<file path="src/rtl/ser_enc_tx_if.sv">
// ser_enc_tx_if: byte handshake between a byte source and the serial
// transmitter.
//
// Handshake: a byte moves on a rising clk edge where data_valid and
// data_ready are both high. data_in must be stable while data_valid is high.
// data_ready may be high or low regardless of data_valid. Once the source
// raises data_valid, it keeps data_in unchanged until the transfer.
//
// Signals
//   data_in     byte to transmit (D.x.y)
//   data_valid  data_in holds a byte for transfer
//   data_ready  transmitter can accept a byte this cycle
//
// Modports
//   master  byte source
//   slave   transmitter
interface ser_enc_tx_if #(
    parameter int packet_width = 8
);
    logic [packet_width-1:0] data_in;
    logic                    data_valid;
    logic                    data_ready;

    modport master (output data_in, output data_valid, input data_ready);
    modport slave  (input data_in, input data_valid, output data_ready);
endinterface

</file>
<file path="src/rtl/ser_enc_tx.sv">
// ser_enc_tx: 8b/10b serial transmitter with running disparity.
// - Bytes arrive over the bus handshake into a one-byte holding register.
// - Every 10 enabled cycles, a new symbol is loaded into the shift register.
//   The symbol is the held byte as a D-code, or the K28.5 comma if no byte is
//   held.
// - The symbol is shifted out LSB first, so bit 'a' goes out first.
//
// Ports
//   clk         rising-edge clock
//   rst         synchronous reset, active low
//   enable      clock enable; all state frozen while low
//   bus         slave side of the byte handshake
//                 data_ready = !hold_full && enable
//   serial_out  serial bit stream (shift_reg[0])
//   sym_start   high while serial_out carries bit 'a'
module ser_enc_tx #(
    parameter logic [7:0] IDLE_CODE = 8'hBC
) (
    input  logic        clk,
    input  logic        rst,
    input  logic        enable,
    ser_enc_tx_if.slave bus,
    output logic        serial_out,
    output logic        sym_start
);
    localparam int packet_width = 8;
    localparam int sym_width    = packet_width + 2;

    logic [packet_width-1:0] hold;
    logic                    hold_full;
    logic [sym_width-1:0]    shift_reg;
    logic [3:0]              bit_cnt;
    logic                    rd;

    logic boundary;
    logic accept;

    assign boundary       = (bit_cnt == 4'd9);
    assign bus.data_ready = !hold_full && enable;
    assign accept         = bus.data_valid && bus.data_ready;
    assign serial_out     = shift_reg[0];
    assign sym_start      = (bit_cnt == 4'd0);

    // 5b/6b table at RD-: {unbalanced, abcdei}.
    // For unbalanced entries, the RD+ code is the bitwise complement.
    function automatic logic [6:0] code6_neg(input logic [4:0] x);
        code6_neg = 7'b0;
        case (x)
            5'd0:  code6_neg = 7'b1_100111;
            5'd1:  code6_neg = 7'b1_011101;
            5'd2:  code6_neg = 7'b1_101101;
            5'd3:  code6_neg = 7'b0_110001;
            5'd4:  code6_neg = 7'b1_110101;
            5'd5:  code6_neg = 7'b0_101001;
            5'd6:  code6_neg = 7'b0_011001;
            5'd7:  code6_neg = 7'b0_111000;
            5'd8:  code6_neg = 7'b1_111001;
            5'd9:  code6_neg = 7'b0_100101;
            5'd10: code6_neg = 7'b0_010101;
            5'd11: code6_neg = 7'b0_110100;
            5'd12: code6_neg = 7'b0_001101;
            5'd13: code6_neg = 7'b0_101100;
            5'd14: code6_neg = 7'b0_011100;
            5'd15: code6_neg = 7'b1_010111;
            5'd16: code6_neg = 7'b1_011011;
            5'd17: code6_neg = 7'b0_100011;
            5'd18: code6_neg = 7'b0_010011;
            5'd19: code6_neg = 7'b0_110010;
            5'd20: code6_neg = 7'b0_001011;
            5'd21: code6_neg = 7'b0_101010;
            5'd22: code6_neg = 7'b0_011010;
            5'd23: code6_neg = 7'b1_111010;
            5'd24: code6_neg = 7'b1_110011;
            5'd25: code6_neg = 7'b0_100110;
            5'd26: code6_neg = 7'b0_010110;
            5'd27: code6_neg = 7'b1_110110;
            5'd28: code6_neg = 7'b0_001110;
            5'd29: code6_neg = 7'b1_101110;
            5'd30: code6_neg = 7'b1_011110;
            5'd31: code6_neg = 7'b1_101011;
        endcase
    endfunction

    // 3b/4b table at RD-: fghj. Entry y=7 is the primary code P7.
    function automatic logic [3:0] code4_neg(input logic [2:0] y);
        code4_neg = 4'b0;
        case (y)
            3'd0: code4_neg = 4'b1011;
            3'd1: code4_neg = 4'b1001;
            3'd2: code4_neg = 4'b0101;
            3'd3: code4_neg = 4'b1100;
            3'd4: code4_neg = 4'b1101;
            3'd5: code4_neg = 4'b1010;
            3'd6: code4_neg = 4'b0110;
            3'd7: code4_neg = 4'b1110;
        endcase
    endfunction

    logic                 is_k;
    logic [4:0]           x;
    logic [2:0]           y;
    logic [6:0]           e6;
    logic [5:0]           six;
    logic                 rd6;
    logic                 use_a7;
    logic [3:0]           four_neg;
    logic                 four_unbal;
    logic [3:0]           four;
    logic                 rd_next;
    logic [sym_width-1:0] sym;
    logic [sym_width-1:0] sym_lsb_first;

    always_comb begin
        is_k = !hold_full;
        x    = is_k ? IDLE_CODE[4:0] : hold[4:0];
        y    = is_k ? IDLE_CODE[7:5] : hold[7:5];

        // The K28 sub-block is 001111 at RD-. Only K28.5 is sent, so only
        // the x=28 control code is needed here.
        e6 = is_k ? 7'b1_001111 : code6_neg(x);
        // D.7 is balanced but forced-polarity, so it flips at RD+ as well.
        six = (rd && (e6[6] || (!is_k && x == 5'd7))) ? ~e6[5:0] : e6[5:0];
        rd6 = rd ^ e6[6];

        // A7 avoids a run of five equal bits across the i/f boundary.
        use_a7 = !is_k && (y == 3'd7) &&
                 ((!rd6 && (x == 5'd17 || x == 5'd18 || x == 5'd20)) ||
                  ( rd6 && (x == 5'd11 || x == 5'd13 || x == 5'd14)));
        four_neg   = use_a7 ? 4'b0111 : code4_neg(y);
        four_unbal = (y == 3'd0) || (y == 3'd4) || (y == 3'd7);

        if (is_k) begin
            // K28.y selects its 4b polarity opposite to the D rule. After
            // 001111 (rd6=+), the 4b code is the table entry; after 110000,
            // it is the complement.
            four = rd6 ? four_neg : ~four_neg;
        end else if (rd6 && (four_unbal || y == 3'd3)) begin
            four = ~four_neg;
        end else begin
            four = four_neg;
        end
        rd_next = rd6 ^ four_unbal;

        sym = {six, four};  // abcdei fghj, a in the MSB
        for (int i = 0; i < sym_width; i++) begin
            sym_lsb_first[i] = sym[sym_width-1-i];
        end
    end

    always_ff @(posedge clk) begin
        if (!rst) begin
            hold      <= '0;
            hold_full <= 1'b0;
            shift_reg <= '0;
            bit_cnt   <= 4'd9;
            rd        <= 1'b0;
        end else if (enable) begin
            if (boundary) begin
                shift_reg <= sym_lsb_first;
                bit_cnt   <= 4'd0;
                rd        <= rd_next;
            end else begin
                shift_reg <= shift_reg >> 1;
                bit_cnt   <= bit_cnt + 4'd1;
            end
            // accept implies hold_full=0, so a boundary that consumed the
            // hold cannot coincide with a new byte landing in it.
            if (accept) begin
                hold      <= bus.data_in;
                hold_full <= 1'b1;
            end else if (boundary) begin
                hold_full <= 1'b0;
            end
        end
    end
endmodule

</file>
<file path="src/flat_wrapper.sv">
// flat-port wrapper written by rule: the top's interface ports become plain ports
module ser_enc_tx_flat 
#(
    parameter logic [7:0] IDLE_CODE = 8'hBC
)
  (clk, rst, enable, serial_out, sym_start, bus_data_in, bus_data_valid, bus_data_ready);
  ser_enc_tx_if bus_i ();
  input  logic clk;
  input  logic rst;
  input  logic enable;
  output logic serial_out;
  output logic sym_start;
  input wire logic [$bits(bus_i.data_in)-1:0] bus_data_in;
  input wire logic [$bits(bus_i.data_valid)-1:0] bus_data_valid;
  output wire logic [$bits(bus_i.data_ready)-1:0] bus_data_ready;
  assign bus_i.data_in = bus_data_in;
  assign bus_i.data_valid = bus_data_valid;
  assign bus_data_ready = bus_i.data_ready;
  ser_enc_tx #(.IDLE_CODE(IDLE_CODE)) u_core (.clk(clk), .rst(rst), .enable(enable), .bus(bus_i), .serial_out(serial_out), .sym_start(sym_start));
endmodule
</file>
<file path="config.mk">
export PLATFORM = ihp-sg13g2
export DESIGN_NAME = ser_enc_tx_flat
export DESIGN_NICKNAME = d
export VERILOG_FILES = /design/src/rtl/ser_enc_tx_if.sv /design/src/rtl/ser_enc_tx.sv /design/src/flat_wrapper.sv
export SDC_FILE = /design/constraint.sdc
export NUM_CORES = 1
export LEC_CHECK = 0
export BUFFER_PORTS_ARGS = -buffer_cell sg13g2_buf_1
export CELL_PAD_IN_SITES_DETAIL_PLACEMENT = 1
export CELL_PAD_IN_SITES_GLOBAL_PLACEMENT = 1
export CORE_MARGIN = 24
export CORE_UTILIZATION = 47
export CTS_CLUSTER_DIAMETER = 60
export DETAILED_ROUTE_END_ITERATION = 12
export PLACE_DENSITY_LB_ADDON = 0.1
export SLEW_MARGIN = 20
export SYNTH_ARGS = -nofsm -noshare
export SYNTH_HDL_FRONTEND = slang
export SYNTH_SLANG_ARGS = --single-unit
</file>
<file path="constraint.sdc">
create_clock -name clk -period 1.5 [get_ports clk]
set_input_delay 0.45 -clock clk [delete_from_list [all_inputs] [get_ports clk]]
set_output_delay 0.45 -clock clk [all_outputs]
set_load 0.1 [all_outputs]
</file>
==> out/qor.yml, run 1 <==
numPortBuffers: 14
fp.dieH_um: 135
drv_fanout: 0
rsz0062_at_grt: "false"
hold_ws_ns: 0.314
path_clk_slew_ns: 0.05
grt_start_max_net_pins: 9
clk_latency_ns: 0.19
cts-root-buf: "buf_4"
endpoint_kind: "register"
core_um2: 7220
place_congestion: 0.447
required_ns: 1.57
initial_core_util_pct: 49.3
power.total_uw: 1540
drt-pass1-iter-count: 4
synth-seq-area-share_pct: 33.0
gr-total-overflow: 0
drv_cap: 0
h-tree-depth: 2
finalNetCount: 356
holdBufCountCts: 0
status: "finished, final reports clean"
place_hpwl_um: 5930
grt_antenna_before_repair: 0
largest_reg_flops: 10
final-setup-viol-count: 0
drt-initial-drc-count: 96
final_cell_mix: "54 x buf_1, 39 x a21oi_1, 26 x o21ai_1"
wl_per_cell_um: 21.5
synth-compound-area-share_pct: 20.0
synth_cell_type_count: 32
clock_skew_ns: 0.00282
tightest_slew_ns: 0.420
synth_cells: 281
synth-simple-area-share_pct: 34.5
yosysTopAreaCellShare_pct: 33.0
regArea_um2: 1180
hold_class: "reg2reg"
io_pins: 15
n_tap_cell: 0
antennaDiodeCount: 0
yosys.area.top_type: "dfrbpq_1"
fp-row-count: 22
post_synth_mux_area_share_pct: 0
wl_um: 7340
startpoint_type: "register"
whs_path_depth: 2
grt_usage_pct: 5.81
critPathKind: "reg2reg"
setup_tns_ns: 0
multi_input_area_um2: 2110
synth_seq_cells: 24
finalHoldViolCount: 0
period_needed_ns: 1.40
clock-sinks: 24
ys_warn_count: 1
worst_r2r_path_depth: 7
vias: 2030
synth_xor_area_share_pct: 4.48
drcViolationCount: 0
cts_buffer_depth: 2
grt_pass1_vias: 2168
synthTopCellsByArea: "dfrbpq_1 33%, a21oi_1 9.9%, o21ai_1 6.6%, nand3_1 5.3%, nand2_1 4.7%"
avgSynthCellArea_um2: 12.7
grt_first_pass_wirelength_um: 12600
crit_arrival_ns: 1.46
cts_buffers: 5
dieArea_um2: 18200
slew_headroom_pct: 83.3
fill_cells: 582
slew_viol_final: 0
drive_gt1_share_pct: 4.97
path_max_fanout: 8
max_freq_ghz: 0.717
power.density_nw_per_um2: 380
cts_tree: "done"
syn-cell-area_um2: 3560
viasPerCell: 5.94
ant_nets: 0
p_leak_uw: 0.171
final_common_cell: "buf_1"
die_w_um: 135
synth_comb_area_leader: "simple AND/OR/NAND/NOR gates"
area_growth_pct: 13.3
peakVddDrop_mv: 3.32
period_share_pct: 93.0
## cells by family after synthesis
logic type / count (synthesis)
AO/OA/AOI/OAI: 74
buffers and inverters: 35
XOR/XNOR: 11
other: 1
AND/OR/NAND/NOR: 136
flip-flops: 24
## per-layer routing
metal	vias to the layer above	global-route usage (%)	routed length, um	part of all wire, %
Metal1	1087	-	-	-
Metal5	-	0	0	0
Metal3	27	8.85	2990	41
Metal2	916	15.1	4240	58
Metal4	0	0	113	1.5
## cell usage after synthesis
master	n
a21oi_1	39
o21ai_1	26
dfrbpq_1	24
nand2_1	23
nor2_1	23
nand3_1	21
buf_1	19
nor2b_1	16
inv_1	10
nand2b_1	10
nand4_1	10
nor3_1	9
xor2_1	6
and2_1	5
nand3b_1	5
xnor2_1	5
a221oi_1	4
or2_1	4
a21o_1	3
buf_2	3
nor4_1	3
and3_1	2
buf_8	2
a21oi_2	1
a22oi_1	1
and4_1	1
buf_4	1
nor2_2	1
nor4_2	1
or3_1	1
or4_1	1
tiehi	1
## final timing paths
| check | slack (ns) | end | startpoint |
|---|---|---|---|
| min reg2reg | 0.31 | u_core.shift_reg[1] | u_core.shift_reg[1] |
| min | 0.31 | u_core.shift_reg[1] | u_core.shift_reg[1] |
| max | 0.10 | u_core.shift_reg[8] | u_core.hold[1] |
| max reg2reg | 0.10 | u_core.shift_reg[8] | u_core.hold[1] |
## report_power, final
part	internal [uW]	total, uW	switching, uW
Sequential	923	957	33.5
Combinational	124	317	193
Clock	123	262	139
Total	1170	1540	365
## metrics by stage
stage                     worst slack (ns)  area (um^2)  util, %  std cells
after global routing               0.00672         4040     55.9        342
after floorplan                     0.0719         3740        -        304
after CTS                           0.0503         4010     55.5        339
final                                0.105         4040     55.9        342
after detailed placement            0.0794         3940     54.5        334
after global placement               0.149         3940     54.5        334
## critical path: stages, from the launching register on
cell      delay [ns]
dfrbpq_2        0.24
a21oi_2         0.09
o21ai_1         0.16
nand4_1         0.19
o21ai_1         0.23
a21oi_1         0.13
nor4_2          0.13
a221oi_1        0.10
## layout make-up
| type | instances | area share, % |
|---|---|---|
| Inverter | 10 | 1.35 |
| Timing Repair Buffer | 58 | 11.0 |
| Multi-Input combinational cell | 221 | 52.3 |
| Tie cell | 24 | 4.31 |
| Sequential cell | 24 | 29.3 |
| Clock buffer | 5 | 1.80 |
## timing repair
action / CTS / global route
gates resized for setup: 0 / 4
setup buffers: 0 / 3
endpoints found under the setup margin: 0 / 7
No activity file was read; power rests on OpenSTA's default activity.
==> run 2, diff against run 1 <==
--- a/config.mk
+++ b/config.mk
@@ -11,6 +11,7 @@
 export CORE_MARGIN = 24
 export CORE_UTILIZATION = 47
 export CTS_CLUSTER_DIAMETER = 60
+export CTS_CLUSTER_SIZE = 4
 export DETAILED_ROUTE_END_ITERATION = 12
 export PLACE_DENSITY_LB_ADDON = 0.1
 export SLEW_MARGIN = 20
==> constraint.sdc (replaced) <==
create_clock -name clk -period 1.3 [get_ports clk]
set_input_delay 0.39 -clock clk [delete_from_list [all_inputs] [get_ports clk]]
set_output_delay 0.39 -clock clk [all_outputs]
set_load 0.1 [all_outputs]
==> run 2 against run 1 <==
  * The flow now finishes with violations (negative setup slack)
  * Clock power grew 24%
  * Critical path depth grew 2
  * Sequential share of layout area shrank 1.6 points
  * First-iteration DRC count grew 21%
  * Count of clock-buffer cells in the layout is the same
  * Cell count grew 4.4%
  * Cell area grew 6.0%
  * Via count grew 4.3%
  * Die area is the same
  * Critical endpoint unchanged
  * Largest power group unchanged
==> out/qor.yml, run 2 (synthesized netlist as in run 1, its figures left out) <==
status: "complete, but fails checks"
violations: "negative setup slack"
peakVddDrop_mv: 2.79  # -16%
drive_gt1_share_pct: 12.3  # +7.4 points
critPathKind: "reg2reg"
h-tree-depth: 2  # unchanged
fp-row-count: 22  # unchanged
power.density_nw_per_um2: 430  # +13%
vias: 2118  # +4.3%
crit_arrival_ns: 1.46  # about the same
period_needed_ns: 1.38  # -0.0105 ns
die_w_um: 135  # unchanged
place_hpwl_um: 6250  # +5.5%
grt_antenna_before_repair: 0  # unchanged
gr-total-overflow: 0  # unchanged
placed_cells: 346  # +3.6%
hold_class: "reg2reg"
grtUsagemetal3_pct: 8.77  # -0.079 points
use_metal2_pct: 17.1  # +2.0 points
max_freq_ghz: 0.722  # +0.76%
drv_cap: 0  # unchanged
rsz0062_at_grt: "true"
gr-usage-metal4_pct: 0  # unchanged
cts-root-buf: "buf_4"
worst_slack_ns: -0.0847  # -0.189 ns
drv_fanout: 0  # unchanged
clock-sinks: 24  # unchanged
grt_usage_pct: 6.23  # +0.42 points
startpoint_type: "register"
core_um2: 7220  # unchanged
cts_buffers: 5  # unchanged
path_max_fanout: 8  # unchanged
antennaDiodeCount: 0  # unchanged
required_ns: 1.38  # -0.19 ns
place_congestion: 0.443  # -0.92%
top_usage_layer: "Metal2"
dieArea_um2: 18200  # unchanged
io_pins: 15  # unchanged
grt_start_max_net_pins: 9  # unchanged
finalHoldViolCount: 0  # unchanged
clock_skew_ns: 0.0112  # +0.00833 ns
p_leak_uw: 0.161  # -6.2%
hold_ws_ns: 0.295  # -0.0192 ns
clk_latency_ns: 0.20  # about the same
cts_buffer_depth: 2  # unchanged
viasPerCell: 5.93  # about the same
slew_viol_final: 0  # unchanged
final-setup-viol-count: 5  # +5
wl_um: 8090  # +10%
largest_reg_flops: 10  # unchanged
initial_core_util_pct: 49.3  # unchanged
numPortBuffers: 14  # unchanged
final_cell_mix: "54 x buf_1, 38 x a21oi_1, 26 x o21ai_1"
power.total_uw: 1840  # +20%
slew_headroom_pct: 91.3  # +8.1 points
n_tap_cell: 0  # unchanged
dp_slack_ns: -0.109  # -0.188 ns
grt_first_pass_wirelength_um: 13200  # +5.0%
drcViolationCount: 0  # unchanged
endpoint_kind: "register"
fin_cells: 357  # +4.4%
drt-initial-drc-count: 116  # +21%
path_clk_slew_ns: 0.06  # about the same
drt-pass1-iter-count: 4  # unchanged
cts_tree: "done"
final_common_cell: "buf_1"
ant_nets: 0  # unchanged
grt_pass1_vias: 2161  # -0.32%
fp.dieH_um: 135  # unchanged
area_growth_pct: 20.1
wl_per_cell_um: 22.7  # +5.5%
holdBufCountCts: 0  # unchanged
period_share_pct: 107  # +14 points
finalNetCount: 371  # +4.2%
tightest_slew_ns: 0.217  # -0.203 ns
## run 2: cell count changes in the layout (fill, tap and decap cells not counted), sizes merged
cell,delta
buf,+15
## run 2: stage by stage
stage	area (um^2)	TNS, ns	utilization, %
2_1_floorplan	3750	0	-
3_3_place_gp	4060	-0.279	56.2
3_5_place_dp	4060	-0.578	56.2
4_1_cts	4190	-0.274	58.1
5_1_grt	4280	-0.915	59.2
6_report	4280	-0.273	59.2
## run 2: worst paths after layout
kind / endpoint / slack, ns / from / cells after the start
worst min register to register: u_core.shift_reg[1] / 0.29 / u_core.shift_reg[1] / 2
worst max-delay path: u_core.shift_reg[8] / -0.08 / u_core.hold[1] / 9
worst max register to register: u_core.shift_reg[8] / -0.08 / u_core.hold[1] / 9
worst min-delay path: u_core.shift_reg[1] / 0.29 / u_core.shift_reg[1] / 2
## run 2: report_power, final
part | internal (uW) | switching, uW
combinational | 172 | 244
sequential | 1060 | 35.6
clock | 143 | 182
## run 2: layout make-up
type                    instances  area [um^2]
fillers                       551         2950
multi-input cells             221         2180
flip-flops and latches         24         1180
repair buffers                 73          619
tie cells                      24          174
clock buffers                   5         72.6
inverters                      10         54.4
## run 2: per-layer routing
layer / vias to the layer above / wire (um) / share of wire (%)
Metal1: 1120 / - / -
Metal4: 3 / 139 / 1.7
Metal5: - / 6 / 0.074
Metal2: 952 / 4890 / 60
Metal3: 43 / 3060 / 38
## run 2: worst max-delay path: stages (launching register included)
cell	delay, ns
dfrbpq_2	0.24
or2_1	0.13
a221oi_1	0.22
buf_1	0.12
nor2_1	0.04
o21ai_1	0.09
buf_2	0.11
a21oi_1	0.08
nor4_2	0.14
a221oi_1	0.10
## run 2: repair_timing
item,CTS,global route
gates resized for setup,6,21
setup endpoints to repair,11,11
setup buffers,5,2
pin swaps,6,9
